This design was run with a modified .lib file in place of the original IHP SG13G2 PDK's. Gate delays, capacitances and power were changed (see the excerpt below), so these are not the results of the original IHP SG13G2. The PDK's .lef, .gds and wire RC files are unchanged.

===== config.mk =====
export PLATFORM = ihp-sg13g2
export DESIGN_NAME = tempsens_monitor_flat
export DESIGN_NICKNAME = d
export VERILOG_FILES = /design/src/rtl/tempsens_mon_pkg.sv /design/src/rtl/tempsens_monitor_if.sv /design/src/rtl/tempsens_mon_sync.sv /design/src/rtl/tempsens_monitor.sv /design/src/flat_wrapper.sv
export SDC_FILE = /design/constraint.sdc
export NUM_CORES = 1
export LEC_CHECK = 0
export ABC_AREA = 1
export BUFFER_PORTS_ARGS = -buffer_cell sg13g2_buf_2
export CELL_PAD_IN_SITES_DETAIL_PLACEMENT = 0
export CELL_PAD_IN_SITES_GLOBAL_PLACEMENT = 2
export CORE_MARGIN = 20
export CORE_UTILIZATION = 37
export DETAILED_ROUTE_END_ITERATION = 12
export LIB_FILES = /design/modified/sg13g2_stdcell_typ_1p20V_25C.lib
export PLACE_DENSITY_LB_ADDON = 0.1
export SETUP_SLACK_MARGIN = 0.05
export SYNTH_ARGS = -nofsm -noshare
export SYNTH_HDL_FRONTEND = slang
export SYNTH_HIERARCHICAL = 1
export SYNTH_SLANG_ARGS = --single-unit

===== constraint.sdc =====
create_clock -name clk_i -period 4.3 [get_ports clk_i]
set_input_delay 0.86 -clock clk_i [delete_from_list [all_inputs] [get_ports clk_i]]
set_output_delay 0.86 -clock clk_i [all_outputs]
set_load 0.01 [all_outputs]

===== src/rtl/tempsens_mon_pkg.sv =====
// tempsens_mon_pkg: shared types and default parameters for the temperature-sensor monitor.
// Latency: n/a (types and constants only).
// Backpressure: n/a.
package tempsens_mon_pkg;

  typedef enum logic [2:0] {
    IDLE,
    SRESET,
    CONVERT,
    CAPTURE,
    DRAIN
  } state_e;

  localparam int DefDoutW       = 24;
  localparam int DefAvgLog2     = 2;
  localparam int DefResetCycles = 8;
  localparam int DefTimeoutW    = 20;

  // Width of a counter that must reach n-1. Never narrower than one bit.
  function automatic int cnt_width(input int n);
    return (n > 1) ? $clog2(n) : 1;
  endfunction

endpackage


===== src/rtl/tempsens_monitor_if.sv =====
// tempsens_monitor_if: bundle between the monitor and the tempsenseInst macro pins.
// Latency: n/a (wires only). Ports: sens_rst_no/sens_en_o/sens_sel_conv_time_o toward
// the sensor; sens_dout_i/sens_done_i back from it. Backpressure: none, the sensor free-runs.
interface tempsens_monitor_if
  import tempsens_mon_pkg::*;
#(
  parameter int DoutW = DefDoutW
);

  logic             sens_rst_no;
  logic             sens_en_o;
  logic [3:0]       sens_sel_conv_time_o;
  logic [DoutW-1:0] sens_dout_i;
  logic             sens_done_i;

  // master: the monitor that sequences the sensor
  modport master (
    output sens_rst_no,
    output sens_en_o,
    output sens_sel_conv_time_o,
    input  sens_dout_i,
    input  sens_done_i
  );

  // slave: the sensor macro (or its model)
  modport slave (
    input  sens_rst_no,
    input  sens_en_o,
    input  sens_sel_conv_time_o,
    output sens_dout_i,
    output sens_done_i
  );

endinterface


===== src/rtl/tempsens_mon_sync.sv =====
// tempsens_mon_sync: 2-flop synchronizer for the sensor DONE line plus registered rising-edge pulse.
// Latency: sync_o follows async_i after 2 clk_i edges, rise_o pulses one edge later (3 edges).
// Backpressure: none. Ports: clk_i, rst_i (async, active-high), async_i in; sync_o, rise_o out.
module tempsens_mon_sync (
  input  logic clk_i,
  input  logic rst_i,
  input  logic async_i,
  output logic sync_o,
  output logic rise_o
);

  // sync_q[0], sync_q[1] form the synchronizer; sync_q[2] is the delayed copy used for edge detection.
  logic [2:0] sync_q;

  always_ff @(posedge clk_i or posedge rst_i) begin
    if (rst_i) begin
      sync_q <= 3'b000;
      rise_o <= 1'b0;
    end else begin
      sync_q <= {sync_q[1:0], async_i};
      rise_o <= sync_q[1] & ~sync_q[2];
    end
  end

  assign sync_o = sync_q[1];

endmodule


===== src/rtl/tempsens_monitor.sv =====
// tempsens_monitor: autonomous conversion sequencer for tempsenseInst with sample averaging,
// threshold alarms and a conversion watchdog. Latency: DONE sampled at edge t -> sample/avg
// valid in cycle t+4. Backpressure: none; result pulses are single-cycle and must be taken.
// Ports: clk_i/rst_i; start_i/stop_i/sel_conv_time_i/thr_hi_i/thr_lo_i control; sens (sensor
// bundle, master side); busy_o, sample_valid_o/sample_o, avg_valid_o/avg_o, alarm_hi_o,
// alarm_lo_o, timeout_o status/results.
module tempsens_monitor
  import tempsens_mon_pkg::*;
#(
  parameter int DoutW       = DefDoutW,
  parameter int AvgLog2     = DefAvgLog2,
  parameter int ResetCycles = DefResetCycles,
  parameter int TimeoutW    = DefTimeoutW
) (
  input  logic                clk_i,
  input  logic                rst_i,
  input  logic                start_i,
  input  logic                stop_i,
  input  logic [3:0]          sel_conv_time_i,
  input  logic [DoutW-1:0]    thr_hi_i,
  input  logic [DoutW-1:0]    thr_lo_i,
  tempsens_monitor_if.master  sens,
  output logic                busy_o,
  output logic                sample_valid_o,
  output logic [DoutW-1:0]    sample_o,
  output logic                avg_valid_o,
  output logic [DoutW-1:0]    avg_o,
  output logic                alarm_hi_o,
  output logic                alarm_lo_o,
  output logic                timeout_o
);

  localparam int AccW = DoutW + AvgLog2;
  localparam int CntW = (AvgLog2 > 0) ? AvgLog2 : 1;
  localparam int RcW  = cnt_width(ResetCycles);

  localparam logic [CntW-1:0]     CntLast = CntW'((1 << AvgLog2) - 1);
  localparam logic [RcW-1:0]      RcLast  = RcW'(ResetCycles - 1);
  // Watchdog expires on the edge where it would reach 2^TimeoutW-1, i.e. after that many
  // CONVERT cycles; the timeout pulse then lands in the first retry SRESET cycle.
  localparam logic [TimeoutW-1:0] WdLast  = TimeoutW'((1 << TimeoutW) - 2);

  state_e              state_q, state_d;
  logic [3:0]          sel_q;
  logic [AccW-1:0]     acc_q;
  logic [CntW-1:0]     cnt_q;
  logic [TimeoutW-1:0] wd_q;
  logic [RcW-1:0]      rc_q;

  logic                done_sync;
  logic                done_rise;

  logic                sens_rst_n_c;
  logic                sens_en_c;

  logic [AccW-1:0]     sum;
  logic [DoutW-1:0]    avg_now;
  logic                avg_wrap;

  tempsens_mon_sync u_sync (
    .clk_i   (clk_i),
    .rst_i   (rst_i),
    .async_i (sens.sens_done_i),
    .sync_o  (done_sync),
    .rise_o  (done_rise)
  );

  // ---------------------------------------------------------------------------
  // FSM
  // ---------------------------------------------------------------------------
  always_ff @(posedge clk_i or posedge rst_i) begin
    if (rst_i) begin
      state_q <= IDLE;
    end else begin
      state_q <= state_d;
    end
  end

  always_comb begin
    state_d      = state_q;
    sens_rst_n_c = 1'b0;
    sens_en_c    = 1'b0;
    case (state_q)
      IDLE: begin
        if (start_i) state_d = SRESET;
      end
      SRESET: begin
        if (rc_q == RcLast) state_d = CONVERT;
      end
      CONVERT: begin
        sens_rst_n_c = 1'b1;
        sens_en_c    = 1'b1;
        // A completed conversion beats a simultaneous watchdog expiry.
        if (done_rise)           state_d = CAPTURE;
        else if (wd_q == WdLast) state_d = SRESET;
      end
      CAPTURE: begin
        sens_rst_n_c = 1'b1;
        sens_en_c    = 1'b1;
        state_d      = DRAIN;
      end
      DRAIN: begin
        // Counter reset stays released so DOUT/DONE are not disturbed until DONE drops.
        sens_rst_n_c = 1'b1;
        if (!done_sync) state_d = SRESET;
      end
      default: state_d = IDLE;
    endcase
    if (stop_i) state_d = IDLE;
  end

  assign busy_o                    = (state_q != IDLE);
  assign sens.sens_rst_no          = sens_rst_n_c;
  assign sens.sens_en_o            = sens_en_c;
  assign sens.sens_sel_conv_time_o = sel_q;

  // ---------------------------------------------------------------------------
  // Datapath: counters, accumulator, results
  // ---------------------------------------------------------------------------
  assign sum      = acc_q + AccW'(sens.sens_dout_i);
  assign avg_now  = DoutW'(sum >> AvgLog2);
  assign avg_wrap = (cnt_q == CntLast);

  always_ff @(posedge clk_i or posedge rst_i) begin
    if (rst_i) begin
      sel_q          <= 4'd0;
      acc_q          <= '0;
      cnt_q          <= '0;
      wd_q           <= '0;
      rc_q           <= '0;
      sample_valid_o <= 1'b0;
      sample_o       <= '0;
      avg_valid_o    <= 1'b0;
      avg_o          <= '0;
      alarm_hi_o     <= 1'b0;
      alarm_lo_o     <= 1'b0;
      timeout_o      <= 1'b0;
    end else begin
      sample_valid_o <= 1'b0;
      avg_valid_o    <= 1'b0;
      timeout_o      <= 1'b0;
      if (stop_i) begin
        // Abort: drop any partial average; results and alarms keep their last values.
        sel_q <= 4'd0;
        acc_q <= '0;
        cnt_q <= '0;
        wd_q  <= '0;
        rc_q  <= '0;
      end else begin
        case (state_q)
          IDLE: begin
            if (start_i) begin
              sel_q <= sel_conv_time_i;
              acc_q <= '0;
              cnt_q <= '0;
              wd_q  <= '0;
              rc_q  <= '0;
            end
          end
          SRESET: begin
            wd_q <= '0;
            rc_q <= (rc_q == RcLast) ? '0 : rc_q + 1'b1;
          end
          CONVERT: begin
            if (done_rise) begin
              wd_q <= '0;
            end else if (wd_q == WdLast) begin
              wd_q      <= '0;
              timeout_o <= 1'b1;
            end else begin
              wd_q <= wd_q + 1'b1;
            end
          end
          CAPTURE: begin
            sample_o       <= sens.sens_dout_i;
            sample_valid_o <= 1'b1;
            if (avg_wrap) begin
              avg_o       <= avg_now;
              avg_valid_o <= 1'b1;
              alarm_hi_o  <= (avg_now > thr_hi_i);
              alarm_lo_o  <= (avg_now < thr_lo_i);
              acc_q       <= '0;
              cnt_q       <= '0;
            end else begin
              acc_q <= sum;
              cnt_q <= cnt_q + 1'b1;
            end
          end
          default: ;
        endcase
      end
    end
  end

endmodule


===== src/flat_wrapper.sv =====
// flat-port wrapper written by rule: the top's interface ports become plain ports
module tempsens_monitor_flat import tempsens_mon_pkg::*;
#(
  parameter int DoutW       = DefDoutW,
  parameter int AvgLog2     = DefAvgLog2,
  parameter int ResetCycles = DefResetCycles,
  parameter int TimeoutW    = DefTimeoutW
)
  (clk_i, rst_i, start_i, stop_i, sel_conv_time_i, thr_hi_i, thr_lo_i, busy_o, sample_valid_o, sample_o, avg_valid_o, avg_o, alarm_hi_o, alarm_lo_o, timeout_o, sens_sens_rst_no, sens_sens_en_o, sens_sens_sel_conv_time_o, sens_sens_dout_i, sens_sens_done_i);
  tempsens_monitor_if #(.DoutW(DoutW)) sens_i ();
  input  logic clk_i;
  input  logic rst_i;
  input  logic start_i;
  input  logic stop_i;
  input  logic [3:0] sel_conv_time_i;
  input  logic [DoutW-1:0] thr_hi_i;
  input  logic [DoutW-1:0] thr_lo_i;
  output logic busy_o;
  output logic sample_valid_o;
  output logic [DoutW-1:0] sample_o;
  output logic avg_valid_o;
  output logic [DoutW-1:0] avg_o;
  output logic alarm_hi_o;
  output logic alarm_lo_o;
  output logic timeout_o;
  output wire logic [$bits(sens_i.sens_rst_no)-1:0] sens_sens_rst_no;
  output wire logic [$bits(sens_i.sens_en_o)-1:0] sens_sens_en_o;
  output wire logic [$bits(sens_i.sens_sel_conv_time_o)-1:0] sens_sens_sel_conv_time_o;
  input wire logic [$bits(sens_i.sens_dout_i)-1:0] sens_sens_dout_i;
  input wire logic [$bits(sens_i.sens_done_i)-1:0] sens_sens_done_i;
  assign sens_sens_rst_no = sens_i.sens_rst_no;
  assign sens_sens_en_o = sens_i.sens_en_o;
  assign sens_sens_sel_conv_time_o = sens_i.sens_sel_conv_time_o;
  assign sens_i.sens_dout_i = sens_sens_dout_i;
  assign sens_i.sens_done_i = sens_sens_done_i;
  tempsens_monitor #(.DoutW(DoutW), .AvgLog2(AvgLog2), .ResetCycles(ResetCycles), .TimeoutW(TimeoutW)) u_core (.clk_i(clk_i), .rst_i(rst_i), .start_i(start_i), .stop_i(stop_i), .sel_conv_time_i(sel_conv_time_i), .thr_hi_i(thr_hi_i), .thr_lo_i(thr_lo_i), .sens(sens_i), .busy_o(busy_o), .sample_valid_o(sample_valid_o), .sample_o(sample_o), .avg_valid_o(avg_valid_o), .avg_o(avg_o), .alarm_hi_o(alarm_hi_o), .alarm_lo_o(alarm_lo_o), .timeout_o(timeout_o));
endmodule

===== ihp-sg13g2_excerpts/config.mk =====
# Excerpt of ihp-sg13g2/config.mk
# A value set with ?= is a default, which the design's own settings replace.
export DONT_USE_CELLS += \
sg13g2_lgcp_1 \
sg13g2_sighold \
sg13g2_slgcp_1 \
sg13g2_dfrbp_2
export CORE_MARGIN ?= 17.5
export PLACE_DENSITY ?= 0.65
export MIN_ROUTING_LAYER    ?= Metal2
export MAX_ROUTING_LAYER    ?= Metal5

===== ihp-sg13g2_excerpts/tech.lef =====
# Excerpt of ihp-sg13g2/lef/sg13g2_tech.lef
LAYER Metal1
  TYPE ROUTING ;
  DIRECTION HORIZONTAL ;
  PITCH 0.42 ;
  WIDTH 0.16 ;
END Metal1
LAYER Metal2
  TYPE ROUTING ;
  DIRECTION VERTICAL ;
  PITCH 0.48 ;
  WIDTH 0.20 ;
END Metal2
LAYER Metal3
  TYPE ROUTING ;
  DIRECTION HORIZONTAL ;
  PITCH 0.42 ;
  WIDTH 0.20 ;
END Metal3
LAYER Metal4
  TYPE ROUTING ;
  DIRECTION VERTICAL ;
  PITCH 0.48 ;
  WIDTH 0.20 ;
END Metal4
LAYER Metal5
  TYPE ROUTING ;
  DIRECTION HORIZONTAL ;
  PITCH 0.42 ;
  WIDTH 0.20 ;
END Metal5
# Excerpt of ihp-sg13g2/lef/sg13g2_stdcell.lef
SITE CoreSite
  CLASS CORE ;
  SIZE 0.48 BY 3.78 ;
END CoreSite

===== ihp-sg13g2_excerpts/setRC.tcl =====
# Excerpt of ihp-sg13g2/setRC.tcl
# Resistance in kohm and capacitance in pF, per um of wire. Final timing uses extracted values instead.
set_layer_rc -layer Metal2 -resistance 2.53519E-03 -capacitance 1.69121E-04
set_layer_rc -layer Metal3 -resistance 1.54329E-03 -capacitance 1.82832E-04
set_layer_rc -layer Metal4 -resistance 6.31424E-04 -capacitance 1.66454E-04
set_layer_rc -layer Metal5 -resistance 6.84051E-04 -capacitance 8.57431E-05
set_wire_rc -signal -resistance 2.07259E-03 -capacitance 1.73072E-04
set_wire_rc -clock -resistance 2.48603E-03 -capacitance 1.44812E-04

===== ihp-sg13g2_excerpts/modified/cells.lib =====
/* modified .lib: these are not the original PDK's values */
/* Excerpt of the modified library that the flow read. Cells: for some kinds of gate, the type with
   the most total area after synthesis of the first run. It also covers part of the worst setup path
   after layout of the first run. Some of that path's arcs have their delay table, with only the
   index points near the path's slews and loads. Further tables are examples, with their first few
   index points only. Everything else is left out. */
/* /design/modified/sg13g2_stdcell_typ_1p20V_25C.lib (modified) */
library (sg13g2_stdcell_typ_1p20V_25C) {
  delay_model : table_lookup;
  capacitive_load_unit (1,pf);
  leakage_power_unit : "1pW";
  time_unit : "1ns";
  voltage_unit : "1V";
  nom_voltage : 1.2;
  power_lut_template (POWER_7x7ds1) {
    variable_1 : input_transition_time;
    variable_2 : total_output_net_capacitance;
  }
  lu_table_template (TIMING_DELAY_7x7ds1) {
    variable_1 : input_net_transition;
    variable_2 : total_output_net_capacitance;
  }
  power_lut_template (passive_POWER_7x1ds1) {
    variable_1 : input_transition_time;
  }
  cell (sg13g2_a21oi_1) {
    area : 9.072;
    cell_leakage_power : 154.544;
    pin (Y) {
      direction : "output";
      function : "!((A1*A2)+B1)";
      timing () {
        related_pin : "A1";
        timing_sense : negative_unate;
        timing_type : combinational;
        cell_rise (TIMING_DELAY_7x7ds1) {
          index_1 ("0.0186, 0.0966");
          index_2 ("0.001, 0.0234, 0.039");
          values ( \
            "0.0379973, 0.144749, 0.217676", \
            "0.0588447, 0.171041, 0.244311" \
          );
        }
      }
    }
    pin (A1) {
      direction : "input";
      capacitance : 0.00334545;
      rise_capacitance : 0.00331437;
      fall_capacitance : 0.00337653;
    }
    pin (A2) {
      direction : "input";
      capacitance : 0.00338493;
      rise_capacitance : 0.00343636;
      fall_capacitance : 0.00333351;
    }
    pin (B1) {
      direction : "input";
      capacitance : 0.0031949;
      rise_capacitance : 0.00327317;
      fall_capacitance : 0.00311665;
    }
  }
  cell (sg13g2_and3_1) {
    area : 12.7008;
    cell_leakage_power : 233.193;
    pin (X) {
      direction : "output";
      function : "(A*B*C)";
      timing () {
        related_pin : "A";
        timing_sense : positive_unate;
        timing_type : combinational;
        cell_rise (TIMING_DELAY_7x7ds1) {
          index_1 ("0.0186, 0.0966");
          index_2 ("0.001, 0.0234");
          values ( \
            "0.0548392, 0.10096", \
            "0.074237, 0.120669" \
          );
        }
      }
    }
    pin (A) {
      direction : "input";
      capacitance : 0.00205393;
      rise_capacitance : 0.00204817;
      fall_capacitance : 0.00205969;
    }
    pin (B) {
      direction : "input";
      capacitance : 0.00203667;
      rise_capacitance : 0.00207079;
      fall_capacitance : 0.00200255;
    }
    pin (C) {
      direction : "input";
      capacitance : 0.00204321;
      rise_capacitance : 0.00208705;
      fall_capacitance : 0.00199936;
    }
  }
  cell (sg13g2_buf_1) {
    area : 7.2576;
    cell_leakage_power : 272.483;
    pin (X) {
      direction : "output";
      function : "A";
    }
    pin (A) {
      direction : "input";
      capacitance : 0.00167491;
      rise_capacitance : 0.00169662;
      fall_capacitance : 0.0016532;
    }
  }
  cell (sg13g2_buf_2) {
    area : 9.072;
    pin (X) {
      direction : "output";
      function : "A";
      timing () {
        related_pin : "A";
        timing_sense : positive_unate;
        timing_type : combinational;
        cell_fall (TIMING_DELAY_7x7ds1) {
          index_1 ("0.0186, 0.0966, 0.174");
          index_2 ("0.001, 0.0468, 0.078");
          values ( \
            "0.0372391, 0.0747665, 0.0962007", \
            "0.0593705, 0.0976909, 0.119177", \
            "0.073921, 0.113403, 0.134983" \
          );
        }
      }
    }
    pin (A) {
      direction : "input";
      capacitance : 0.00193825;
      rise_capacitance : 0.00197062;
      fall_capacitance : 0.00190588;
    }
  }
  cell (sg13g2_dfrbpq_1) {
    area : 48.9888;
    cell_leakage_power : 770.879;
    pin (Q) {
      direction : "output";
      function : "IQ";
      timing () {
        related_pin : "CLK";
        timing_sense : non_unate;
        timing_type : rising_edge;
        cell_rise (TIMING_DELAY_7x7ds1) {
          index_1 ("0.0186, 0.0966");
          index_2 ("0.001, 0.0234");
          values ( \
            "0.109418, 0.155089", \
            "0.135718, 0.181791" \
          );
        }
      }
    }
    pin (CLK) {
      direction : "input";
      capacitance : 0.00288047;
      rise_capacitance : 0.00308812;
      fall_capacitance : 0.0026382;
      internal_power () {
        rise_power (passive_POWER_7x1ds1) {
          index_1 ("0.0186, 0.0966, 0.174");
          values ( \
            "0.00629668, 0.00607648, 0.00609153" \
          );
        }
      }
    }
    pin (D) {
      direction : "input";
      capacitance : 0.0014764;
      rise_capacitance : 0.00146591;
      fall_capacitance : 0.00148691;
    }
    pin (RESET_B) {
      direction : "input";
      capacitance : 0.00529013;
      rise_capacitance : 0.00530045;
      fall_capacitance : 0.00528152;
    }
    ff (IQ,IQN) {
      clear : "RESET_B'";
      clocked_on : "CLK";
      next_state : "D";
    }
  }
  cell (sg13g2_inv_1) {
    area : 5.4432;
    cell_leakage_power : 103.955;
    pin (Y) {
      direction : "output";
      function : "!(A)";
    }
    pin (A) {
      direction : "input";
      capacitance : 0.00275275;
      rise_capacitance : 0.00280243;
      fall_capacitance : 0.00270308;
    }
  }
  cell (sg13g2_inv_2) {
    area : 7.2576;
    pin (Y) {
      direction : "output";
      function : "!(A)";
      timing () {
        related_pin : "A";
        timing_sense : negative_unate;
        timing_type : combinational;
        cell_rise (TIMING_DELAY_7x7ds1) {
          index_1 ("0.0186, 0.0966");
          index_2 ("0.001, 0.0468");
          values ( \
            "0.0101926, 0.0480522", \
            "0.0191882, 0.0722281" \
          );
        }
      }
    }
    pin (A) {
      direction : "input";
      capacitance : 0.00544788;
      rise_capacitance : 0.00554534;
      fall_capacitance : 0.00535042;
    }
  }
  cell (sg13g2_mux2_1) {
    area : 18.144;
    cell_leakage_power : 339.948;
    pin (X) {
      direction : "output";
      function : "(!S*A0)+(S*A1)";
      timing () {
        related_pin : "A0";
        timing_sense : positive_unate;
        timing_type : combinational;
        cell_rise (TIMING_DELAY_7x7ds1) {
          index_1 ("0.0186, 0.0966, 0.174");
          index_2 ("0.001, 0.0234");
          values ( \
            "0.0629876, 0.119291", \
            "0.0913016, 0.14787", \
            "0.110569, 0.16785" \
          );
        }
      }
    }
    pin (A0) {
      direction : "input";
      capacitance : 0.00264152;
      rise_capacitance : 0.00268186;
      fall_capacitance : 0.00260118;
    }
    pin (A1) {
      direction : "input";
      capacitance : 0.00274038;
      rise_capacitance : 0.00278056;
      fall_capacitance : 0.0027002;
    }
    pin (S) {
      direction : "input";
      capacitance : 0.00479779;
      rise_capacitance : 0.00484176;
      fall_capacitance : 0.00475383;
    }
  }
  cell (sg13g2_nand2_1) {
    area : 7.2576;
    cell_leakage_power : 125.118;
    pin (Y) {
      direction : "output";
      function : "!(A*B)";
      timing () {
        related_pin : "A";
        timing_sense : negative_unate;
        timing_type : combinational;
        cell_fall (TIMING_DELAY_7x7ds1) {
          index_1 ("0.0186, 0.0966, 0.174");
          index_2 ("0.001, 0.0234, 0.039");
          values ( \
            "0.020803, 0.085658, 0.129639", \
            "0.0365225, 0.114263, 0.158822", \
            "0.0453832, 0.138827, 0.186431" \
          );
        }
      }
      internal_power () {
        related_pin : "B";
        rise_power (POWER_7x7ds1) {
          index_1 ("0.0186, 0.0966, 0.174");
          index_2 ("0.001, 0.0234");
          values ( \
            "0.00153452, 0.00165058", \
            "0.00141451, 0.0015435", \
            "0.00150603, 0.00149498" \
          );
        }
      }
    }
    pin (A) {
      direction : "input";
      capacitance : 0.00265506;
      rise_capacitance : 0.00269343;
      fall_capacitance : 0.00261668;
    }
    pin (B) {
      direction : "input";
      capacitance : 0.00273987;
      rise_capacitance : 0.00284835;
      fall_capacitance : 0.00263138;
    }
  }
  cell (sg13g2_nand3_1) {
    area : 9.072;
    pin (Y) {
      direction : "output";
      function : "!(A*B*C)";
      timing () {
        related_pin : "A";
        timing_sense : negative_unate;
        timing_type : combinational;
        cell_rise (TIMING_DELAY_7x7ds1) {
          index_1 ("0.0186, 0.0966");
          index_2 ("0.001, 0.0234");
          values ( \
            "0.0176768, 0.0616772", \
            "0.034013, 0.0913339" \
          );
        }
        cell_fall (TIMING_DELAY_7x7ds1) {
          index_1 ("0.0186, 0.0966");
          index_2 ("0.001, 0.0234");
          values ( \
            "0.0303114, 0.124368", \
            "0.0479002, 0.149786" \
          );
        }
      }
      timing () {
        related_pin : "C";
        timing_sense : negative_unate;
        timing_type : combinational;
        cell_fall (TIMING_DELAY_7x7ds1) {
          index_1 ("0.0186, 0.0966, 0.174");
          index_2 ("0.001, 0.0234");
          values ( \
            "0.0394343, 0.132834", \
            "0.0571961, 0.154396", \
            "0.0689234, 0.172626" \
          );
        }
      }
    }
    pin (A) {
      direction : "input";
      capacitance : 0.00264939;
      rise_capacitance : 0.00268248;
      fall_capacitance : 0.0026163;
    }
    pin (B) {
      direction : "input";
      capacitance : 0.00276873;
      rise_capacitance : 0.00286572;
      fall_capacitance : 0.00267174;
    }
    pin (C) {
      direction : "input";
      capacitance : 0.00274084;
      rise_capacitance : 0.00285223;
      fall_capacitance : 0.00262944;
    }
  }
  cell (sg13g2_nor2_1) {
    area : 7.2576;
    cell_leakage_power : 139.311;
    pin (Y) {
      direction : "output";
      function : "!(A+B)";
      timing () {
        related_pin : "A";
        timing_sense : negative_unate;
        timing_type : combinational;
        cell_rise (TIMING_DELAY_7x7ds1) {
          index_1 ("0.0186, 0.0966, 0.174");
          index_2 ("0.001, 0.0234, 0.039");
          values ( \
            "0.0352362, 0.14525, 0.220665", \
            "0.0551129, 0.171394, 0.247062", \
            "0.0659131, 0.194205, 0.270838" \
          );
        }
      }
    }
    pin (A) {
      direction : "input";
      capacitance : 0.00325353;
      rise_capacitance : 0.00322303;
      fall_capacitance : 0.00328402;
    }
    pin (B) {
      direction : "input";
      capacitance : 0.00312339;
      rise_capacitance : 0.00320226;
      fall_capacitance : 0.00304451;
    }
  }
  cell (sg13g2_o21ai_1) {
    area : 9.072;
    cell_leakage_power : 215.288;
    pin (Y) {
      direction : "output";
      function : "!((A1+A2)*B1)";
      timing () {
        related_pin : "A1";
        timing_sense : negative_unate;
        timing_type : combinational;
        cell_rise (TIMING_DELAY_7x7ds1) {
          index_1 ("0.0186, 0.0966, 0.174");
          index_2 ("0.001, 0.0234, 0.039");
          values ( \
            "0.0701836, 0.234808, 0.347533", \
            "0.100116, 0.268834, 0.381856", \
            "0.119578, 0.297953, 0.411389" \
          );
        }
      }
      internal_power () {
        related_pin : "B1";
        rise_power (POWER_7x7ds1) {
          index_1 ("0.0186, 0.0966");
          index_2 ("0.001, 0.0234, 0.039");
          values ( \
            "0.00112199, 0.00146223, 0.00145718", \
            "0.00102038, 0.00130586, 0.00133168" \
          );
        }
      }
    }
    pin (A1) {
      direction : "input";
      capacitance : 0.00343898;
      rise_capacitance : 0.00353346;
      fall_capacitance : 0.0033445;
    }
    pin (A2) {
      direction : "input";
      capacitance : 0.00340741;
      rise_capacitance : 0.00359809;
      fall_capacitance : 0.00321673;
    }
    pin (B1) {
      direction : "input";
      capacitance : 0.00327382;
      rise_capacitance : 0.00336561;
      fall_capacitance : 0.00318203;
    }
  }
  cell (sg13g2_or2_1) {
    area : 9.072;
    cell_leakage_power : 272.301;
    pin (X) {
      direction : "output";
      function : "(A+B)";
      timing () {
        related_pin : "A";
        timing_sense : positive_unate;
        timing_type : combinational;
        cell_rise (TIMING_DELAY_7x7ds1) {
          index_1 ("0.0186, 0.0966");
          index_2 ("0.001, 0.0234, 0.039");
          values ( \
            "0.0326927, 0.0709578, 0.0961489", \
            "0.0542476, 0.0928162, 0.118038" \
          );
        }
      }
    }
    pin (A) {
      direction : "input";
      capacitance : 0.00269094;
      rise_capacitance : 0.00268064;
      fall_capacitance : 0.00270123;
    }
    pin (B) {
      direction : "input";
      capacitance : 0.00250386;
      rise_capacitance : 0.00256037;
      fall_capacitance : 0.00244734;
    }
  }
  cell (sg13g2_xnor2_1) {
    area : 14.5152;
    cell_leakage_power : 270.726;
    pin (Y) {
      direction : "output";
      function : "!(A^B)";
      timing () {
        related_pin : "A";
        timing_sense : non_unate;
        timing_type : combinational;
        cell_rise (TIMING_DELAY_7x7ds1) {
          index_1 ("0.0186, 0.0966, 0.174");
          index_2 ("0.001, 0.0234");
          values ( \
            "0.0543961, 0.186415", \
            "0.0819378, 0.218583", \
            "0.0990472, 0.246367" \
          );
        }
      }
    }
    pin (A) {
      direction : "input";
      capacitance : 0.00483474;
      rise_capacitance : 0.00486328;
      fall_capacitance : 0.0048062;
    }
    pin (B) {
      direction : "input";
      capacitance : 0.00437595;
      rise_capacitance : 0.00439426;
      fall_capacitance : 0.00435763;
    }
  }
}

Results with the modified .lib:
# ---- The excerpt's cells in the synthesized netlist of the first run
# cell n total_area_um2
set synth_cell_usage {}
lappend synth_cell_usage {dfrbpq_1 115 5633.7}
lappend synth_cell_usage {nand2_1 274 1988.6}
lappend synth_cell_usage {o21ai_1 98 889.1}
lappend synth_cell_usage {inv_1 160 870.9}
lappend synth_cell_usage {nand3_1 73 662.3}
lappend synth_cell_usage {mux2_1 14 254.0}
lappend synth_cell_usage {a21oi_1 21 190.5}
lappend synth_cell_usage {nor2_1 24 174.2}
lappend synth_cell_usage {xnor2_1 10 145.2}
lappend synth_cell_usage {buf_1 19 137.9}
lappend synth_cell_usage {or2_1 7 63.5}
lappend synth_cell_usage {and3_1 3 38.1}
lappend synth_cell_usage {inv_2 3 21.8}
lappend synth_cell_usage {{types not in the excerpt (14)} 114 1166.5}
lappend synth_cell_usage {{all cells} 935 12236.2}

# ---- Slew, load and delay along the final worst setup path of the first run
# Extracted parasitics: loads include the wires, and delays are computed at the effective capacitance, not at the whole load.
dict set report layout_path_start {
  path_type {input to register}
  port_arrival_ns 0.8600
}
# cell arc edges input_wire_delay_ns input_slew_ns load_pF cell_delay_ns t_out_ns
set layout_arcs {}
lappend layout_arcs {buf_2 {A -> X} {fall -> fall} 0.0000 0.0001 0.0118 0.0408 0.9008}
lappend layout_arcs {inv_2 {A -> Y} {fall -> rise} 0.0001 0.0182 0.0084 0.0163 0.9172}
lappend layout_arcs {nand2_1 {A -> Y} {rise -> fall} 0.0000 0.0135 0.0067 0.0360 0.9533}
lappend layout_arcs {nand2_1 {B -> Y} {fall -> rise} 0.0000 0.0357 0.0066 0.0338 0.9870}
lappend layout_arcs {nand2_2 {A -> Y} {rise -> fall} 0.0001 0.0287 0.0090 0.0334 1.0205}
lappend layout_arcs {nand2_2 {A -> Y} {fall -> rise} 0.0000 0.0271 0.0117 0.0265 1.0471}
lappend layout_arcs {nand2_2 {A -> Y} {rise -> fall} 0.0002 0.0268 0.0066 0.0294 1.0766}
lappend layout_arcs {nand3_1 {A -> Y} {fall -> rise} 0.0000 0.0290 0.0070 0.0322 1.1089}
lappend layout_arcs {nand3_1 {A -> Y} {rise -> fall} 0.0001 0.0345 0.0105 0.0743 1.1832}
lappend layout_arcs {nand2_2 {A -> Y} {fall -> rise} 0.0001 0.0742 0.0109 0.0356 1.2190}
lappend layout_arcs {nand2_2 {A -> Y} {rise -> fall} 0.0001 0.0293 0.0089 0.0334 1.2525}
lappend layout_arcs {nand2_2 {A -> Y} {fall -> rise} 0.0000 0.0269 0.0074 0.0221 1.2746}
lappend layout_arcs {{[17 not listed]} -- -- -- -- -- -- --}
lappend layout_arcs {nand2_2 {A -> Y} {fall -> rise} 0.0001 0.0449 0.0172 0.0364 2.0299}
lappend layout_arcs {nand2_1 {A -> Y} {rise -> fall} 0.0002 0.0345 0.0236 0.0919 2.1220}
lappend layout_arcs {nand2_1 {A -> Y} {fall -> rise} 0.0001 0.0977 0.0040 0.0383 2.1604}
lappend layout_arcs {nand2_1 {A -> Y} {rise -> fall} 0.0000 0.0289 0.0044 0.0330 2.1934}
lappend layout_arcs {nand3_1 {B -> Y} {fall -> rise} 0.0000 0.0261 0.0030 0.0263 2.2198}
lappend layout_arcs {nand2_1 {A -> Y} {rise -> fall} 0.0000 0.0242 0.0042 0.0312 2.2510}
lappend layout_arcs {inv_1 {A -> Y} {fall -> rise} 0.0000 0.0247 0.0031 0.0161 2.2671}
lappend layout_arcs {nand2_1 {A -> Y} {rise -> fall} 0.0000 0.0122 0.0039 0.0278 2.2949}
lappend layout_arcs {inv_1 {A -> Y} {fall -> rise} 0.0000 0.0229 0.0035 0.0164 2.3113}
lappend layout_arcs {nand3_1 {C -> Y} {rise -> fall} 0.0000 0.0128 0.0067 0.0618 2.3731}
lappend layout_arcs {nand2_2 {A -> Y} {fall -> rise} 0.0001 0.0549 0.0088 0.0291 2.4023}
lappend layout_arcs {nand2_2 {A -> Y} {rise -> fall} 0.0001 0.0233 0.0027 0.0226 2.4251}
dict set report layout_path_end {
  arrival_time_ns 2.4251
  required_ns 4.4019
  setup_slack_ns 1.9768
}

Results with the modified .lib:
==> results of run 1 <==
==> worst max-delay path by stage <==
stage	cells past startpoint	end	slack (ns)	from
2_1_floorplan	33	u_core/alarm_hi_o	2.10	sens_sens_dout_i[2]
3_3_place_gp	34	u_core/alarm_hi_o	1.77	sens_sens_dout_i[1]
3_5_place_dp	41	u_core/alarm_hi_o	1.77	sens_sens_dout_i[1]
4_1_cts	34	u_core/alarm_hi_o	1.96	sens_sens_dout_i[1]
5_1_grt	40	u_core/alarm_hi_o	1.76	sens_sens_dout_i[0]
6_report	41	u_core/alarm_hi_o	1.98	sens_sens_dout_i[1]
==> layout by cell type (no fill, tap or decap), types with 2 or more instances in the layout <==
cell | synthesis | final
buf_8 | 0 | 33
buf_4 | 0 | 13
xnor2_1 | 10 | 10
nand2_2 | 24 | 24
xor2_1 | 2 | 2
buf_1 | 19 | 36
nor2b_1 | 2 | 2
nor4_1 | 4 | 4
buf_16 | 0 | 16
o21ai_1 | 98 | 98
buf_2 | 0 | 140
a21o_1 | 4 | 4
inv_1 | 160 | 160
a22oi_1 | 3 | 3
dfrbpq_1 | 115 | 115
nand3_1 | 73 | 73
nand3b_1 | 5 | 5
nand4_1 | 13 | 13
nor2_1 | 24 | 24
nor3_1 | 4 | 4
and3_1 | 3 | 3
nand2_1 | 274 | 274
inv_2 | 3 | 3
nand2b_1 | 49 | 49
or2_1 | 7 | 7
a21oi_1 | 21 | 21
mux2_1 | 14 | 14
==> layout make-up <==
class	count	area share
repair buffers	176	0.0999
flip-flops and latches	115	0.368
inverters	164	0.0590
multi-input cells	637	0.363
clock buffers	62	0.110
==> flip-flops by register name, summed over array words and instances, names as in the netlist, 2 cells and up <==
name,count
u_core/rc_q,3
u_core/cnt_q,2
u_core/wd_q,20
u_core/u_sync/sync_q,3
u_core/sens.sens_sel_conv_time_o,4
u_core/avg_o,24
u_core/acc_q,26
u_core/state_q,3
u_core/sample_o,24
==> kinds of logic (layout without fill, tap and decap cells) <==
logic type	after synthesis	count (layout)	share of synthesized area
buffers and inverters	183	402	0.0851
flip-flops	115	115	0.460
multiplexers	14	14	0.0208
AO/OA/AOI/OAI	127	127	0.0962
AND/OR/NAND/NOR	484	484	0.323
XOR/XNOR	12	12	0.0142
==> where the power goes <==
group          internal, mW  switching [mW]
Combinational         0.193           0.401
Sequential            0.967          0.0594
Clock                 0.880           0.388
==> metrics by stage <==
stage               instances  hold slack [ns]  utilization  setup slack [ns]
global placement         1092            0.129        0.423              1.77
detailed placement       1092            0.131        0.423              1.77
finish                   1154            0.135        0.475              1.98
CTS                      1154            0.138        0.475              1.96
global route             1154            0.139        0.475              1.76
floorplan                 935            0.128            -              2.10
==> metal layers <==
layer   GRT usage  vias to the layer above  share of wire
Metal1          -                     3467              -
Metal5          0                        -              0
Metal4          0                        0         0.0060
Metal3      0.131                       41           0.47
Metal2      0.185                     2797           0.53
==> impl_metrics.toml, run 1 <==
[outcome]
outcome = "finished, violations left"
violations = "max-fanout violations"

[detailed_routing]
num_vias = 6305
final_antenna_net_count = 0
drtPass1Iterations = 4
drc = 0
route.metal3.wl_um = 13100
post_drt_via_cell_ratio = 5.46
wire_per_inst_um = 24.4
drtIter0Drc = 209
metal2_length_um = 14800
wl_metal4_um = 169
routed_wl_um = 28100

[min_path]
hold_path_class = "reg2reg"
hold_depth = 0
hold_path_end = "u_core/u_sync/sync_q[1]"
hp-start = "u_core/u_sync/sync_q[0]"

[global_route]
grt_pass1_vias = 6668
gr-usage-all-layers = 0.0778
antenna_found_initial = 0
overflow = 0
grt_pass1_wl_um = 43100
grt_max_degree = 17

[die]
die_h_um = 222
start_util = 0.380
rows = 47
design.die.area_um2 = 49200
dieWidth_um = 222
num_io_pins = 141
tap_cells = 0
core_um2 = 32200

[setup_path]
start_kind = "input port"
arrival_ns = 2.43
rr_endpoint = "u_core/alarm_hi_o"
path_buf_inv = 4
critical-path-top-delay-family = "simple AND/OR/NAND/NOR gates"
rrSetupSlack_ns = 2.55
endpoint_kind = "register"
cp_max_fo = 4
cp_data_required_time_ns = 4.40
reg2reg_depth = 36
crit_type = "in2reg"
crit_slowest_cell = "nand2_1"
slowest_delay_ns = 0.09
path_common_cell = "nand2_2"
r2r_start = "u_core/acc_q[2]"

[synthesis]
synthTopCellsByCount = "nand2_1, inv_1, dfrbpq_1"
synthesis.nets = 1016
synth_ff_type = "dfrbpq_1"
ys_types = 27
netlist_top_cells_area = "dfrbpq_1, nand2_1, o21ai_1"
synth.top_cell.area_share = 0.460
syn_inst = 935
yosysMostFrequentCell = "nand2_1"
ys_ff_latch = 115
syn_area_um2 = 12200
yosysTopAreaCell = "dfrbpq_1"
yosysWarnings = 5
synth_area_per_cell_um2 = 13.1
yosysSeqAreaShare = 0.460

[cts]
post_cts_resized = 0
cts_tree = "built"
ctsHtreeMaxLevel = 5
cts.reportedPaths.clkPinSlew_ns = 0.01
cts_hold_buf = 0
numCtsBuffers = 49
cts_num_sinks = 115
clk_path_buf_depth = 3
clockRootBuffer = "buf_8"
cts_setup_buffers = 0
clk_latency_ns = 0.20

[final_layout]
drive_gt1_frac = 0.200
layout.nets = 1224
area_growth_syn_to_layout_pct = 25.2
antennaDiodeCount = 0
n_fill_cell = 2062
regArea_um2 = 5630
final_area_um2 = 15300
multi_input_area_um2 = 5560

[pwr]
pwr_density_cell_nw_per_um2 = 189
peakVddDrop_mv = 6.68
p_leak_nw = 2670
total_power_mw = 2.89

[placement]
gp_congestion = 0.538
port-buffer-count = 140
dpl_cell_area_um2 = 13600
post-dp-hpwl_um = 22600

[sta]
worst_pin_slew_ns = 0.536
fanout_violations = 1
max_freq_mhz = 430
final.setup.tns_ns = 0
period_share = 0.540
hold_viol_final = 0
finClkSkew_ns = 0.0177
setup_viol = 0
post-route-min-period_ns = 2.32
rsz0062_at_grt = "false"
finalMaxSlewViolations = 0
slew_headroom = 0.786

[job]
drv_cap = 0
(Power assumes the default switching activity.)
==> run 2: changes to the inputs <==
Settings changed: ABC_AREA 1 to 0.
Clock period 4.3 ns to 2.29 ns, I/O delays scaled along.
Results with the modified .lib:
==> impl_metrics.toml, run 2 <==
[setup_path]
cp_max_fo = 5
path_buf_inv = 2
crit_slowest_cell = "o21ai_1"
crit_chain = "buf_2 -> a22oi_1 -> or3_1 -> a221oi_1 -> nor4_1 -> buf_1 -> o21ai_1 -> o21ai_1 -> xnor2_1 -> xnor2_1 -> and3_1 -> nand4_1 -> a21o_1 -> nand3_1 -> a21oi_1 -> a221oi_1"
crit_type = "in2reg"
cp_data_required_time_ns = 2.37
critical-path-top-delay-family = "compound AO/OA/AOI/OAI gates"
start_kind = "input port"
slowest_delay_ns = 0.18
arrival_ns = 2.12
endpoint_kind = "register"

[placement]
port-buffer-count = 140
dp_slack_ns = 0.0417
dp.cells = 1143
gp_congestion = 0.530
dpl_cell_area_um2 = 15400
post-dp-hpwl_um = 27900

[sta]
setup_slack_ns = 0.250
post-route-min-period_ns = 2.04
worst_pin_slew_ns = 0.328
slew_headroom = 0.869
period_share = 0.891
fanout_violations = 1
finalMaxSlewViolations = 0
finClkSkew_ns = 0.0153
max_freq_mhz = 490
whs_ns = 0.135
final.setup.tns_ns = 0
rsz0062_at_grt = "false"
setup_viol = 0
hold_viol_final = 0

[synthesis]
synth_ff_type = "dfrbpq_1"
synth.top_cell.area_share = 0.401
yosysMostFrequentCell = "nand2_1"
synthTopCellsByCount = "nand2_1, o21ai_1, dfrbpq_1"
synthesis.nets = 1066
synth_area_per_cell_um2 = 14.2
ys_ff_latch = 115
netlist_top_cells_area = "dfrbpq_1, o21ai_1, nand2_1"
ys_types = 34
yosysSeqAreaShare = 0.401
yosysWarnings = 5
syn_area_um2 = 14000
syn_inst = 985
yosysTopAreaCell = "dfrbpq_1"

[final_layout]
largest_register_ffs = 26
layout.nets = 1276
antennaDiodeCount = 0
final_area_um2 = 17100
fin_cells = 1206
top_regs = "u_core/acc_q x26, u_core/avg_o x24, u_core/sample_o x24"
layout_common_cells = "buf_2, nand2_1, o21ai_1"
drive_gt1_frac = 0.177
mostFrequentLayoutCell = "buf_2"
area_growth_syn_to_layout_pct = 21.6
top_register = "u_core/acc_q"

[cts]
clk_latency_ns = 0.19
clk_path_buf_depth = 3
cts_setup_buffers = 0
ctsHtreeMaxLevel = 5
post_cts_resized = 0
clockRootBuffer = "buf_8"
cts_hold_buf = 0
cts.reportedPaths.clkPinSlew_ns = 0.01
cts_num_sinks = 115
numCtsBuffers = 49
cts_tree = "built"

[detailed_routing]
drtIter0Drc = 321
post_drt_via_cell_ratio = 6.16
drtPass1Iterations = 6
num_vias = 7428
final_antenna_net_count = 0
drc = 0
wire_per_inst_um = 28.8
routed_wl_um = 34700

[global_route]
overflow = 0
grt_max_degree = 17
antenna_found_initial = 0
gr-usage-all-layers = 0.0839
grt_pass1_vias = 7801
grt_pass1_wl_um = 52900

[outcome]
violations = "max-fanout violations"
outcome = "finished, violations left"

[die]
core_um2 = 36700
die_h_um = 235
rows = 50
design.die.area_um2 = 55100
start_util = 0.382
dieWidth_um = 235
tap_cells = 0
num_io_pins = 141

[job]
drv_cap = 0

[pwr]
p_leak_nw = 3120
peakVddDrop_mv = 6.12
pwr_density_cell_nw_per_um2 = 255

[min_path]
hold_path_class = "reg2reg"
[run 2: cell count changes after synthesis, moves of 34 or more]
| cell | before | now |
|---|---|---|
| nand2_1 | 274 | 121 |
| inv_1 | 160 | 41 |
| nor2_1 | 24 | 84 |
| buf_1 | 19 | 72 |
| nand3_1 | 73 | 34 |
| xor2_1 | 2 | 40 |
| nand2b_1 | 49 | 15 |
[run 2: per-layer routing]
| metal | GRT usage | up-vias | routed length, um |
|---|---|---|---|
| Metal2 | 0.197 | 3428 | 17700 |
| Metal3 | 0.144 | 90 | 16500 |
| Metal1 | - | 3908 | - |
| Metal5 | 0 | - | 1 |
| Metal4 | 0 | 2 | 547 |
[run 2: power by group]
part,internal (mW),switching (mW)
Combinational,0.108,0.238
Sequential,1.57,0.00729
Clock,1.65,0.772
[run 2: layout make-up]
type	count	area, um2
Sequential cell	115	5630
Clock buffer	62	1690
Multi-Input combinational cell	745	7490
Inverter	41	223
Fill cell	2298	19700
Timing Repair Buffer	243	2020
[run 2: path summary, 6_finish.rpt]
kind	startpoint	to	slack [ns]	cells after the start
min in group asynchronous	rst_i	u_core/u_sync/sync_q[2]	0.44	2
worst min register to register	u_core/u_sync/sync_q[0]	u_core/u_sync/sync_q[1]	0.13	0
worst max register to register	u_core/acc_q[1]	u_core/alarm_hi_o	0.42	15
worst max-delay path	sens_sens_dout_i[0]	u_core/alarm_hi_o	0.25	16
worst min-delay path	u_core/u_sync/sync_q[0]	u_core/u_sync/sync_q[1]	0.13	0
max in group asynchronous	rst_i	u_core/alarm_lo_o	1.28	6
[run 2: worst reg2reg max path, delay by kind of cell, from the launching register on]
kind / cells / stage delay (ns)
AOI/OAI and AO/OA: 7 / 0.73
xor gates and xnor gates: 2 / 0.30
buffers and inverters: 1 / 0.08
DFF: 1 / 0.14
and+or+nand+nor: 5 / 0.52
[run 2: kinds of logic after synthesis]
family / share of synthesized area
buffers and inverters: 0.0649
XOR/XNOR: 0.0817
AO/OA/AOI/OAI: 0.174
flip-flops: 0.401
AND/OR/NAND/NOR: 0.255
multiplexers: 0.0233
[run 2: through the flow]
step / utilization / power, mW
after floorplan: - / 1.79
after global placement: 0.418 / 1.93
after detailed placement: 0.418 / 1.93
after CTS: 0.464 / 4.37
after global routing: 0.464 / 4.54
final: 0.464 / 4.35
